<file path="config.mk">
export PLATFORM = asap7
export DESIGN_NAME = fb_write_sequencer
export DESIGN_NICKNAME = d
export VERILOG_FILES = /design/src/rtl/fb_pkg.sv /design/src/rtl/fb_fifo.sv /design/src/rtl/fb_write_sequencer.sv
export SDC_FILE = /design/constraint.sdc
export NUM_CORES = 1
export LEC_CHECK = 0
export ABC_AREA = 1
export BUFFER_PORTS_ARGS = -buffer_cell BUFx2_ASAP7_75t_R
export CAP_MARGIN = 20
export CORE_ASPECT_RATIO = 1.2
export CORE_MARGIN = 1.5
export CORE_UTILIZATION = 61
export CORNER = BC
export CTS_BUF_LIST = BUFx4_ASAP7_75t_R
export CTS_CLUSTER_DIAMETER = 10
export DETAILED_ROUTE_END_ITERATION = 16
export PLACE_DENSITY_LB_ADDON = 0.05
export SYNTH_ARGS = -nofsm -noshare
export SYNTH_HDL_FRONTEND = slang
export SYNTH_HIERARCHICAL = 1
export SYNTH_MINIMUM_KEEP_SIZE = 0
export SYNTH_SLANG_ARGS = --single-unit
</file>
<file path="constraint.sdc">
# times in ps, capacitances in fF
create_clock -name clk -period 400 [get_ports clk]
set_input_delay 0 -clock clk [delete_from_list [all_inputs] [get_ports clk]]
set_output_delay 0 -clock clk [all_outputs]
set_load 1 [all_outputs]
</file>
<file path="src/rtl/fb_pkg.sv">
`timescale 1ns/1ps
`default_nettype none
// ============================================================================
//  Module      : fb_pkg
//  Description : Shared defaults and state encoding for the framebuffer
//                write sequencer (fb_write_sequencer, fb_fifo).
//  Revision    : 1.0 - initial release
// ============================================================================
package fb_pkg;

    localparam int              DEF_ADDR_W      = 19;
    localparam int              DEF_DATA_W      = 12;
    localparam int              DEF_FIFO_DEPTH  = 8;
    localparam int              DEF_FB_WORDS    = 480000;
    localparam logic [11:0]     DEF_CLEAR_COLOR = 12'h000;

    // IDLE: buffer empty, DRAIN: buffer non-empty, CLEAR: full-screen sweep
    typedef enum logic [1:0] {
        IDLE  = 2'd0,
        DRAIN = 2'd1,
        CLEAR = 2'd2
    } fb_state_t;

endpackage
`default_nettype wire

</file>
<file path="src/rtl/fb_fifo.sv">
`timescale 1ns/1ps
`default_nettype none
// ============================================================================
//  Module      : fb_fifo
//  Description : Synchronous FIFO with flush. DEPTH must be a power of two so
//                the pointers wrap naturally. Head is presented combinationally.
//  Revision    : 1.0 - initial release
// ============================================================================
module fb_fifo #(
    parameter int DEPTH = 8,
    parameter int WIDTH = 31
) (
    input  logic                           clk,
    input  logic                           rst_n,
    input  logic                           push,
    input  logic                           pop,
    input  logic                           flush,
    input  logic [WIDTH-1:0]               wr_data,
    output logic [WIDTH-1:0]               rd_data,
    output logic                           full,
    output logic                           empty,
    output logic [$clog2(DEPTH+1)-1:0]     count
);

    localparam int PTR_W = $clog2(DEPTH);
    localparam int OCC_W = $clog2(DEPTH+1);

    logic [WIDTH-1:0] r_mem [DEPTH];
    logic [PTR_W-1:0] r_wr_ptr;
    logic [PTR_W-1:0] r_rd_ptr;
    logic [OCC_W-1:0] r_count;
    logic             w_push;
    logic             w_pop;

    // Flush wins over both operations; overflow/underflow requests are ignored
    assign w_push  = push && !full  && !flush;
    assign w_pop   = pop  && !empty && !flush;
    assign full    = (r_count == OCC_W'(DEPTH));
    assign empty   = (r_count == '0);
    assign count   = r_count;
    assign rd_data = r_mem[r_rd_ptr];

    // Storage array, written on accepted push only
    always_ff @(posedge clk) begin
        if (w_push) begin
            r_mem[r_wr_ptr] <= wr_data;
        end
    end

    // Pointer and occupancy bookkeeping
    always_ff @(posedge clk or negedge rst_n) begin
        if (!rst_n) begin
            r_wr_ptr <= '0;
            r_rd_ptr <= '0;
            r_count  <= '0;
        end else if (flush) begin
            r_wr_ptr <= '0;
            r_rd_ptr <= '0;
            r_count  <= '0;
        end else begin
            if (w_push) r_wr_ptr <= r_wr_ptr + PTR_W'(1);
            if (w_pop)  r_rd_ptr <= r_rd_ptr + PTR_W'(1);
            case ({w_push, w_pop})
                2'b10:   r_count <= r_count + OCC_W'(1);
                2'b01:   r_count <= r_count - OCC_W'(1);
                default: r_count <= r_count;
            endcase
        end
    end

endmodule
`default_nettype wire

</file>
<file path="src/rtl/fb_write_sequencer.sv">
`timescale 1ns/1ps
`default_nettype none
// ============================================================================
//  Module      : fb_write_sequencer
//  Description : Turns the drawing-stage pixel stream into one-per-cycle
//                framebuffer writes: drops transparent pixels, buffers bursts,
//                and runs the full-screen clear sweep on clear_req.
//                Optional macro FB_SEQ_DEDUP_EN suppresses a popped write that
//                repeats the last issued (addr, data) pair.
//  Revision    : 1.0 - initial release
// ============================================================================
module fb_write_sequencer
    import fb_pkg::*;
#(
    parameter int                ADDR_W      = DEF_ADDR_W,
    parameter int                DATA_W      = DEF_DATA_W,
    parameter int                FIFO_DEPTH  = DEF_FIFO_DEPTH,
    parameter int                FB_WORDS    = DEF_FB_WORDS,
    parameter logic [DATA_W-1:0] CLEAR_COLOR = DATA_W'(DEF_CLEAR_COLOR)
) (
    input  logic              clk,
    input  logic              rst_n,
    input  logic              clear_req,
    input  logic              in_valid,
    input  logic [ADDR_W-1:0] in_addr,
    input  logic [DATA_W-1:0] in_data,
    output logic              in_ready,
    output logic              fb_we,
    output logic [ADDR_W-1:0] fb_addr,
    output logic [DATA_W-1:0] fb_data,
    output logic              busy,
    output logic [7:0]        drop_cnt
);

    localparam int ENTRY_W = ADDR_W + DATA_W;
    localparam int OCC_W   = $clog2(FIFO_DEPTH+1);
    // One extra count value marks "sweep finished" so the state stays in
    // CLEAR through the last write cycle and in_ready rises the cycle after
    localparam int CNT_W   = $clog2(FB_WORDS+1);

    fb_state_t          r_state;
    logic [CNT_W-1:0]   r_sweep;

    logic               w_full;
    logic               w_empty;
    logic [OCC_W-1:0]   w_count;
    logic [ENTRY_W-1:0] w_head;
    logic               w_clearing;
    logic               w_nonzero;
    logic               w_push;
    logic               w_pop;
    logic               w_drop;
    logic               w_sweep_done;
    logic               w_nonempty_next;
    logic               w_dup;

    assign w_clearing   = (r_state == CLEAR);
    assign in_ready     = !w_full && !w_clearing;
    assign w_nonzero    = (in_data != '0);
    assign w_push       = in_valid && in_ready && w_nonzero && !clear_req;
    assign w_pop        = !w_empty && !w_clearing && !clear_req;
    // A write arriving with clear_req is lost even when in_ready is high
    assign w_drop       = in_valid && w_nonzero && (!in_ready || clear_req);
    assign w_sweep_done = (r_sweep == CNT_W'(FB_WORDS));
    assign w_nonempty_next = w_push || (w_count > OCC_W'(1)) ||
                             ((w_count == OCC_W'(1)) && !w_pop);

    fb_fifo #(
        .DEPTH (FIFO_DEPTH),
        .WIDTH (ENTRY_W)
    ) u_fifo (
        .clk     (clk),
        .rst_n   (rst_n),
        .push    (w_push),
        .pop     (w_pop),
        .flush   (clear_req),
        .wr_data ({in_addr, in_data}),
        .rd_data (w_head),
        .full    (w_full),
        .empty   (w_empty),
        .count   (w_count)
    );

`ifdef FB_SEQ_DEDUP_EN
    logic               r_last_vld;
    logic [ENTRY_W-1:0] r_last;

    // Remember the last popped entry; forgotten on clear
    always_ff @(posedge clk or negedge rst_n) begin
        if (!rst_n) begin
            r_last_vld <= 1'b0;
            r_last     <= '0;
        end else if (clear_req) begin
            r_last_vld <= 1'b0;
        end else if (w_pop) begin
            r_last_vld <= 1'b1;
            r_last     <= w_head;
        end
    end

    assign w_dup = r_last_vld && (r_last == w_head);
`else
    assign w_dup = 1'b0;
`endif

    // Main sequencer: state, sweep counter and registered write port
    always_ff @(posedge clk or negedge rst_n) begin
        if (!rst_n) begin
            r_state <= IDLE;
            r_sweep <= '0;
            fb_we   <= 1'b0;
            fb_addr <= '0;
            fb_data <= '0;
            busy    <= 1'b0;
        end else begin
            fb_we <= 1'b0;
            if (clear_req) begin
                // A restart keeps busy asserted; a fresh clear raises it next cycle
                r_state <= CLEAR;
                r_sweep <= '0;
                busy    <= w_clearing;
            end else begin
                case (r_state)
                    CLEAR: begin
                        if (w_sweep_done) begin
                            r_state <= IDLE;
                            busy    <= 1'b0;
                        end else begin
                            fb_we   <= 1'b1;
                            fb_addr <= ADDR_W'(r_sweep);
                            fb_data <= CLEAR_COLOR;
                            busy    <= 1'b1;
                            r_sweep <= r_sweep + CNT_W'(1);
                        end
                    end
                    default: begin
                        r_state <= w_nonempty_next ? DRAIN : IDLE;
                        if (w_pop && !w_dup) begin
                            fb_we   <= 1'b1;
                            fb_addr <= w_head[ENTRY_W-1:DATA_W];
                            fb_data <= w_head[DATA_W-1:0];
                        end
                    end
                endcase
            end
        end
    end

    // Saturating count of lost non-transparent writes
    always_ff @(posedge clk or negedge rst_n) begin
        if (!rst_n) begin
            drop_cnt <= '0;
        end else if (w_drop && (drop_cnt != 8'hFF)) begin
            drop_cnt <= drop_cnt + 8'd1;
        end
    end

endmodule
`default_nettype wire

</file>
[Yosys cells after proc, flatten, opt, wreduce, memory -nomap -nowiden]
Memories as Yosys holds them, arrays and structs flattened.
Cells that the tools add are included.
Word-level totals
  register bits: 72
  memories: 1
  RAM bits: 248
  logic and storage cells: 88
  output and inout bits: 42
  input bits: 35
Memory list
  u_fifo.r_mem: depth 8, width 31, rd ports 1, clocked after memory_dff 0, write ports 1, RTL line fb_fifo.sv:28  | logic [WIDTH-1:0] r_mem [DEPTH];
Operators by class
  bitwise gates (word level): 1
  equality and inequality tests: 10
  reduce and logical (&&, ||, !) cells: 32
  order comparisons: 1
  multiplexer cells: 27
  $add $sub $neg: 6
Operator list (number)
  two-way mux 19 bit: 6
  two-way mux 12 bit: 3
  adder 19 x 1 -> 19 bit (second input constant): 1
  == test 19 bit (second input constant): 1
  logical AND 1 bit: 14
  two-way mux 3 bit: 4
  nonzero test 12 bit: 1
  two-way mux 1 bit: 9
  adder 8 x 1 -> 8 bit (second input constant): 1
  != test 8 bit (second input constant): 1
  case mux 4 bit (2 select lines): 1
  nonzero test 2 bit: 4
  adder 3 x 1 -> 3 bit (second input constant): 2
  logical NOT 1 bit: 6
  two-way mux 2 bit: 3
  adder 4 x 1 -> 4 bit (second input constant): 1
  == test 2 bit (second input constant): 2
  == test 4 x 1 -> 1 bit (second input constant): 1
  == test 4 bit (second input constant): 1
  greater-than comparator 4 x 1 -> 1 bit (second input constant): 1
  logical NOT 4 bit: 1
  two-way mux 4 bit: 1
  != test 2 bit (second input constant): 2
  subtractor 4 x 1 -> 4 bit (second input constant): 1
  7 further kinds: 9

[Logic depth before layout (Yosys ltp)]
Gate-level depths: netlist of run 1.
  depth after elaboration: 11
  depth in mapped cells: 15

[Hierarchy]
Netlist of run 1, hierarchy kept.
By module, submodules not included
  fb_fifo: instances 1, cells an instance 1305, area each 174.129 um^2
  fb_write_sequencer: instances 1, cells an instance 483, area each 62.213 um^2

[Worst setup path after synthesis of run 1]
OpenSTA, ideal clock, no wires.
  path kind: reg-to-reg
  start: reg u_fifo.r_count[0] (netlist: u_fifo/count[0])
  end: reg u_fifo.r_count[2] (netlist: u_fifo/count[2])
  arrival time: 317.9 ps
  cell stages (with the launch flop): 15
  slack: 67.4 ps
  data required time: 385.2 ps
  setup time: 14.8 ps
  buffers on the path: 0
  path through: DFFASRHQNx1 -> NAND2x1 -> NOR2x1 -> INVx1 -> AND3x1 -> AND2x2 -> INVx1 -> NOR2x1 -> OAI21x1 -> NAND2x1 -> INVx1 -> FAx1 -> XNOR2x2 -> XOR2x2 -> AO21x1
On the way
  longest elaborated chain between the ends: 11
  elaborated cells on any way between the ends: 21
  classes of those cells: add/sub (2); eq/ne (3); mux (2); reduce/logical (14)
RTL lines
  from (decl): RTL line fb_fifo.sv:31  | logic [OCC_W-1:0] r_count;
  from (signal assigned): RTL line fb_fifo.sv:64  | 2'b10: r_count <= r_count + OCC_W'(1);
  from (signal assigned): RTL line fb_fifo.sv:65  | 2'b01: r_count <= r_count - OCC_W'(1);
  from (signal assigned): RTL line fb_fifo.sv:66  | default: r_count <= r_count;
  == test 4 bit *: RTL line fb_fifo.sv:38  | assign full = (r_count == OCC_W'(DEPTH));
  net w_full: RTL line fb_write_sequencer.sv:44  | logic w_full;
  logical NOT 1 bit *: RTL line fb_write_sequencer.sv:58  | assign in_ready = !w_full && !w_clearing;
  logical AND 1 bit *: RTL line fb_write_sequencer.sv:58
  logical AND 1 bit * (3 in series): RTL line fb_write_sequencer.sv:60  | assign w_push = in_valid && in_ready && w_nonzero && !clear_req;
  net w_push: RTL line fb_write_sequencer.sv:50  | logic w_push;
  logical AND 1 bit * (2 in series): RTL line fb_fifo.sv:36  | assign w_push = push && !full && !flush;
  == test 2 x 1 -> 1 bit / == test 2 bit (equally long branches): RTL line fb_fifo.sv:63  | case ({w_push, w_pop})
  case mux 4 bit (2 select lines): RTL line fb_fifo.sv:63
  two-way mux 4 bit: RTL line fb_fifo.sv:56  | end else if (flush) begin
The timed path passes the listed nets; every way through them passes the cells marked *.
A chain may end at the register's enable or synchronous reset.

[Final worst setup path of run 1]
  start: reg u_fifo.r_count[0] (netlist: u_fifo/count[0])
  end: mem u_fifo.r_mem[2][15]
On the way
  longest elaborated chain between the ends: 10
RTL lines
  == test 4 bit: RTL line fb_fifo.sv:38
  net w_full: RTL line fb_write_sequencer.sv:44
  logical NOT 1 bit: RTL line fb_write_sequencer.sv:58
  logical AND 1 bit: RTL line fb_write_sequencer.sv:58
  logical AND 1 bit (3 in series): RTL line fb_write_sequencer.sv:60
  net w_push: RTL line fb_write_sequencer.sv:50
  logical AND 1 bit (2 in series): RTL line fb_fifo.sv:36
  two-way mux 1 bit: RTL line fb_fifo.sv:45  | if (w_push) begin
  two-way mux 1 bit (not written as such): RTL line fb_fifo.sv:46  | r_mem[r_wr_ptr] <= wr_data;
  to (decl): RTL line fb_fifo.sv:28
The timed path passes the listed nets, and every way through them passes these cells.

==> impl_results.md, run 1 <==
* Yosys reg bits at 320
* Clk buf depth at 3
* LEAKAGE at 179 nW
* # Post-CTS Setup Buffers at 0
* Max Clock Skew at 5.71 ps
* Die height at 24.6 um
* Die W at 21.0 um
* Critical Path Start Type: flip-flop
* Fillers at 2100
* DR WL/cell at 2.11 um
* Maximum clock rate at 2740 MHz
* DRC at 0
* Period Utilization, post-route at 91.2%
* Worst reg2reg path depth at 14
* Worst-Skew Late Latency at 76 ps
* Fin Setup TNS at 0 ps
* Worst reg2reg setup slack at 35 ps
* Final ANT Viol Nets at 0
* Starting density of the core at 61.8%
* Pwr dens at 8620 nW/um^2
* Post-Place Setup Slack at 61.4 ps
* Gpl congestion at 0.557
* Sequential area share after synthesis at 42.1%
* Reg2reg start: u_fifo/count[0]
* Mapped Area at 236 sq um
* Multi-input logic area at 118 sq um
* Post-Synthesis Cells at 1788
* Storage cell area at 99.6 sq um
* Gr ovfl total at 0
* TritonRoute pass-1 iters at 4
* WL final at 4850 um
* Syn_area_per_cell at 0.132 sq um
* Root buffer cell: BUFx4
* Pin count of the biggest net entering global routing at 126
* Crit. End Element: flip-flop
* Arr. time, crit path at 438 ps
* Clk sinks at 320
* Vias/cell at 7.19
* Worst Path Required at 473 ps
* Most frequent cells in the layout: BUFx2 (310), AO21x1 (296), NAND2x1 (248), DFFHQNx1 (248), OA21x2 (231)
* Layout Nets at 2138
* Hold WS at 6.89 ps
* Pins Over Slew Limit at 0
* First-pass GRT wire length at 7720 um
* Die Area at 515 sq um
* Total Routing Usage GR at 11.2%
* Synth cell types at 35
* Most common cell after layout, fill and taps aside: BUFx2
* Slew HR at 25.4%
* Reg clk slew, reported paths at 14 ps
* Post-detail-place hpwl at 2940 um
* Num CTS Buffers at 52
* Core Area at 382 sq um
* Hold WC Path Type: input port to async pin
* Row cnt at 79
* Worst setup margin at 35.1 ps
* Unrepaired setup endpoints after global routing: false
* Outcome: completed
* Setup-violating endpoint count in the final report at 0
* Resized Gates After CTS at 0
* Vias in the first global route at 15.3k
* # H-tree levels at 2
* Proportion of layout cells with a drive suffix above 1 at 35.4%
* Top Ports at 77
* Warnings, synthesis at 33
* Final Hold Viols at 0
* CTS tree: done
* Max FO, Critical Path at 62
* Maximum vdd drop at 2.84 mV
* Count of input and output buffers at 76
* Drt first-iter violations at 283
* Slew @ Worst Pin at 239 ps
* Layout area overhead at 12.6%
* ANT cells at 0
* Critical path start-end classification: flip-flop to flip-flop
* Min Tclk post-route at 365 ps
* Worst flop-to-flop path endpoint: u_fifo/r_mem[2][15]
* Max-cap violations at 0
* Vias at 16.5k
[logic make-up (layout without fill, tap and decap cells)]
logic type | count (synthesis) | in the layout | share of synthesized area [%]
xor+xnor | 10 | 10 | 0.679
simple gates | 520 | 520 | 20.9
buf+inv | 259 | 544 | 7.83
fa+ha+maj | 1 | 1 | 0.0864
flops | 320 | 320 | 42.1
other cells | 2 | 72 | 0.0370
compound gates | 676 | 676 | 28.3
[cells in the mapped netlist, drive strengths merged]
cell type	number	share of area (%)
INV	103	2.0
AO21	296	11
XOR2	8	0.54
AOI211	1	0.074
BUF	156	5.9
NOR2	148	5.6
AND3	12	0.50
OR3	1	0.037
OR2	1	0.037
TIEHI	2	0.037
AND4	1	0.043
DFFASRHQN	72	12
AOI21	71	3.5
NAND2	262	10
NAND3	32	2.2
NOR3	1	0.068
DFFHQN	248	31
XNOR2	2	0.14
AO32	1	0.049
FA	1	0.086
AND2	46	1.7
OAI21	73	3.6
OA21	231	10
OAI22	3	0.19
OR4	16	0.69
[metal layers]
layer / GRT usage (%) / wire length [um] / up-vias
M1: - / - / 6458
M2: 27.0 / 1860 / 9133
M3: 23.3 / 2430 / 828
M4: 2.17 / 444 / 123
M5: 2.30 / 118 / 0
M6: 0 / 0 / 0
M7: 0 / 0 / -
[registers in the layout (all words and copies together) (netlist names)]
name and count:
fb_addr 19, u_fifo/r_wr_ptr 3, u_fifo/r_rd_ptr 3, fb_we 1, u_fifo/r_mem 248, r_state 2, drop_cnt 8, busy 1
r_sweep 19, fb_data 12, u_fifo/count 4
[power breakdown]
group	switching, W	internal (W)	total [W]
Combinational	0.000115	0.0000997	0.000214
Sequential	0.0000199	0.00112	0.00114
Clock	0.000441	0.000497	0.000938
Total	0.000575	0.00172	0.00229
[timing repair]
item,4_1_cts,5_1_grt
hold buffers,234,0
hold endpoints to repair,320,0
setup endpoints to repair,0,0
[critical path, stage by stage (launching register included)]
cell and delay [ps]:
DFFASRHQNx1 53, NAND2x1 33, NOR2x1 15, INVx1 10
AND3x1 23, AND2x2 19, INVx1 7, NOR2x1 9
OAI21x1 26, OR4x2 40, BUFx6f 22, NOR2x1 18
BUFx2 18, AOI21x1 6, BUFx2 18
[worst max-delay path by stage]
stage               slack [ps]            start  cells past startpoint                  end
floorplan                   67  u_fifo/count[0]                     14      u_fifo/count[2]
global placement            66  u_fifo/count[0]                     13  u_fifo/r_mem[7][14]
detailed placement          61  u_fifo/count[0]                     13  u_fifo/r_mem[0][14]
CTS                         48  u_fifo/count[0]                     14   u_fifo/r_mem[3][5]
global route                31  u_fifo/count[0]                     14  u_fifo/r_mem[2][22]
finish                      35  u_fifo/count[0]                     14  u_fifo/r_mem[2][15]
[area by class of cell]
class                   instances  area share (%)
flip-flops and latches        320            37.4
repair buffers                346            10.0
multi-input cells            1207            44.4
clock inverters                12           0.263
well taps                     158            1.73
inverters                     103            1.76
tie cells                      72            1.18
clock buffers                  83            3.18
[per-stage QoR]
stage               cell area [sq um]  util (%)  cells  power (W)
finish                            266      69.6   2301    0.00229
global route                      266      69.6   2301    0.00236
CTS                               266      69.6   2301    0.00230
detailed placement                240      62.7   1972    0.00136
global placement                  240      62.7   1972    0.00135
floorplan                         239         -   1858    0.00132
No activity file was read; power rests on OpenSTA's default activity.
==> run 2, diff against run 1 <==
--- a/config.mk
+++ b/config.mk
@@ -5,11 +5,10 @@
 export SDC_FILE = /design/constraint.sdc
 export NUM_CORES = 1
 export LEC_CHECK = 0
-export ABC_AREA = 1
 export BUFFER_PORTS_ARGS = -buffer_cell BUFx2_ASAP7_75t_R
 export CAP_MARGIN = 20
 export CORE_ASPECT_RATIO = 1.2
-export CORE_MARGIN = 1.5
+export CORE_MARGIN = 1
 export CORE_UTILIZATION = 61
 export CORNER = BC
 export CTS_BUF_LIST = BUFx4_ASAP7_75t_R
==> run 2 against run 1 <==
The flow now finishes with violations (slew limit). Area after synthesis grew 1.7%. Final cell count grew 5.7%. Clock power increased by 1%. Combinational power grew 40%. Register-to-register slack better by 14 ps. Critical path type unchanged. Critical endpoint is now u_fifo/r_mem[6][11]. Largest cell class unchanged. Highest routed layer unchanged.
==> impl_results.md, run 2 <==
* Outcome: finished with violations
* Failing checks: slew limit
* Proportion of layout cells with a drive suffix above 1 at 35.4%
* Maximum vdd drop at 2.91 mV
* Critical Path Start Type: flip-flop
* Arr. time, crit path at 422 ps
* First-pass GRT wire length at 8900 um
* Post-detail-place hpwl at 3220 um
* Yosys reg bits at 320
* Slew HR at -20.9%
* Synth cell count leaders: INVx1 (335), DFFHQNx1 (248), OA21x2 (179)
* Hold WS at 5.62 ps
* Crit. End Element: flip-flop
* Row cnt at 80
* Root buffer cell: BUFx4
* Die height at 23.7 um
* Vias in the first global route at 17.1k
* WL final at 5760 um
* ANT cells at 0
* Critical path's slowest cell: DFFASRHQNx1
* Inst Count DP at 2121
* CP cell instances: AND3x2 -> AND2x2 -> INVx1 -> OA211x2 -> AND2x2 -> OA211x2 -> BUFx6f -> AND4x1 -> BUFx2 -> AO21x1 -> BUFx2
* Sequential area share after synthesis at 41.4%
* Mapped Area at 240 sq um
* # H-tree levels at 2
* Drt first-iter violations at 494
* Max Clock Skew at 5.11 ps
* Warnings, synthesis at 33
* Resized Gates After CTS at 0
* Worst-Skew Late Latency at 77 ps
* Gpl congestion at 0.565
* Top Family by Delay on Critical Path: simple AND/OR/NAND/NOR gates
* Post-synth ARST share at 22.5%
* Synth cell types at 42
* Num CTS Buffers at 53
* Ys flop type: DFFHQNx1
* TritonRoute pass-1 iters at 4
* Worst Path Required at 471 ps
* Top Ports at 77
* Area contributors post-synth: DFFHQNx1 (30%), DFFASRHQNx1 (11%), OA21x2 (7.6%)
* Layout Nets at 2264
* Starting density of the core at 61.5%
* LEAKAGE at 177 nW
* Most common cell in the netlist: INVx1
* Finished Layout Cells at 2432
* Share of the synthesized area in the top cell type at 30.1%
* Post-Synthesis Cells at 1958
* Total Routing Usage GR at 14.3%
* Syn_area_per_cell at 0.123 sq um
* Max FFs per register at 248
* Count of input and output buffers at 76
* Layout area overhead at 11.4%
* Die W at 20.1 um
* Fin Setup TNS at 0 ps
* Pwr dens at 9220 nW/um^2
* Gr ovfl total at 0
* DR WL/cell at 2.37 um
* WP buf/inv at 4
* Setup-violating endpoint count in the final report at 0
* Die Area at 478 sq um
* Largest stage delay on the critical path at 63 ps
* Period Utilization, post-route at 87.6%
* Min Tclk post-route at 351 ps
* Clk sinks at 320
* Clk buf depth at 3
* Most common cell after layout, fill and taps aside: INVx1
* Reg with most FFs: u_fifo/r_mem
* Hold WC Path Type: input port to flip-flop
* Post-Place Setup Slack at 68.7 ps
* Yosys top cell by area: DFFHQNx1
* # Post-CTS Setup Buffers at 0
* Unrepaired setup endpoints after global routing: false
* Pins Over Slew Limit at 61
* Slew @ Worst Pin at 387 ps
* Worst setup margin at 49.5 ps
* Critical path start-end classification: flip-flop to flip-flop
* DRC at 0
* Reg clk slew, reported paths at 14 ps
* CTS tree: done
* Max FO, Critical Path at 86
* Vias/cell at 7.84
* Fillers at 2157
* Vias at 19.1k
* Final ANT Viol Nets at 0
* Most frequent cells in the layout: INVx1 (339), BUFx2 (288), DFFHQNx1 (248)
* Biggest regs: u_fifo/r_mem: 248 flops, fb_addr: 19 flops, r_sweep: 19 flops
* Power Total at 0.00247 W
* Maximum clock rate at 2850 MHz
* Max-cap violations at 0
* Pin count of the biggest net entering global routing at 148
* Final Hold Viols at 0
* Core Area at 391 sq um
==> run 2: changes by cell type in the layout (fill, tap and decap cells not counted), sizes merged, moves of 52 or more <==
cell and delta:
INV +237, NAND2 -151, OR4 +147, AND4 +127, OA211 +100, NOR2 -98, AO21 -89, AOI21 -65
OR3 +62, OAI21 -54, OA21 -52
==> run 2: repair_timing <==
item | 4_1_cts | 5_1_grt
hold buffers | 211 | 1
endpoints found under the hold margin | 337 | 2
endpoints found under the setup margin | 0 | 0
==> run 2: area by class of cell <==
| class | count | area, sq um | share of cell area, % |
|---|---|---|---|
| clock buffers | 82 | 8.37 | 3.13 |
| clock inverters | 17 | 0.933 | 0.348 |
| flip-flops and latches | 320 | 99.6 | 37.2 |
| tie cells | 72 | 3.15 | 1.18 |
| repair buffers | 328 | 25.1 | 9.39 |
| well taps | 160 | 4.67 | 1.74 |
| multi-input cells | 1118 | 111 | 41.5 |
| inverters | 335 | 14.7 | 5.47 |
==> run 2: logic make-up (layout without fill, tap and decap cells) <==
logic type / count (synthesis) / count (layout) / share of synthesized area [%]
buffers and inverters: 518 / 762 / 12.2
AOI/OAI and AO/OA: 516 / 516 / 21.9
and+or+nand+nor: 592 / 592 / 23.7
xor gates and xnor gates: 9 / 9 / 0.607
adders and majority gates: 1 / 1 / 0.0849
DFF: 320 / 320 / 41.4
other: 2 / 72 / 0.0364
==> run 2: worst reg2reg max path: cells and delay by family, from the launching register on <==
| kind | cells | stage delay [ps] |
|---|---|---|
| flip-flops | 1 | 63 |
| AO/OA/AOI/OAI | 3 | 86 |
| AND/OR/NAND/NOR | 4 | 124 |
| buffers and inverters | 4 | 73 |
==> run 2: stage by stage <==
| step | util [%] | area [sq um] |
|---|---|---|
| finish | 68.5 | 268 |
| global route | 68.5 | 268 |
| CTS | 68.5 | 268 |
| detailed placement | 62.2 | 243 |
| global placement | 62.2 | 243 |
| floorplan | - | 243 |
==> run 2: path summary, 6_finish.rpt <==
path | startpoint | to | slack [ps] | depth (start not counted)
hold reg to reg | fb_data[8] | fb_data[8] | 38 | 1
setup / recovery | u_fifo/count[2] | u_fifo/r_mem[6][11] | 49 | 11
min in group asynchronous | rst_n | drop_cnt[7] | 14 | 8
max in group asynchronous | rst_n | u_fifo/count[3] | 329 | 7
setup reg to reg | u_fifo/count[2] | u_fifo/r_mem[6][11] | 49 | 11
hold / removal | in_addr[14] | u_fifo/r_mem[4][26] | 6 | 7
==> run 2: power by group <==
| part | leakage [nW] | total (W) | switching, W | internal (W) |
|---|---|---|---|---|
| registers | 48.6 | 0.00122 | 0.0000390 | 0.00118 |
| clock network | 6.73 | 0.000949 | 0.000455 | 0.000494 |
| logic | 122 | 0.000299 | 0.000128 | 0.000171 |
==> run 2: metal layers <==
metal	track usage [%]	vias up	routed length (um)
M4	3.33	136	734
M7	0	-	0
M1	-	7190	-
M2	33.6	10400	2010
M3	30.0	1351	2890
M5	2.54	0	129
M6	0	0	0
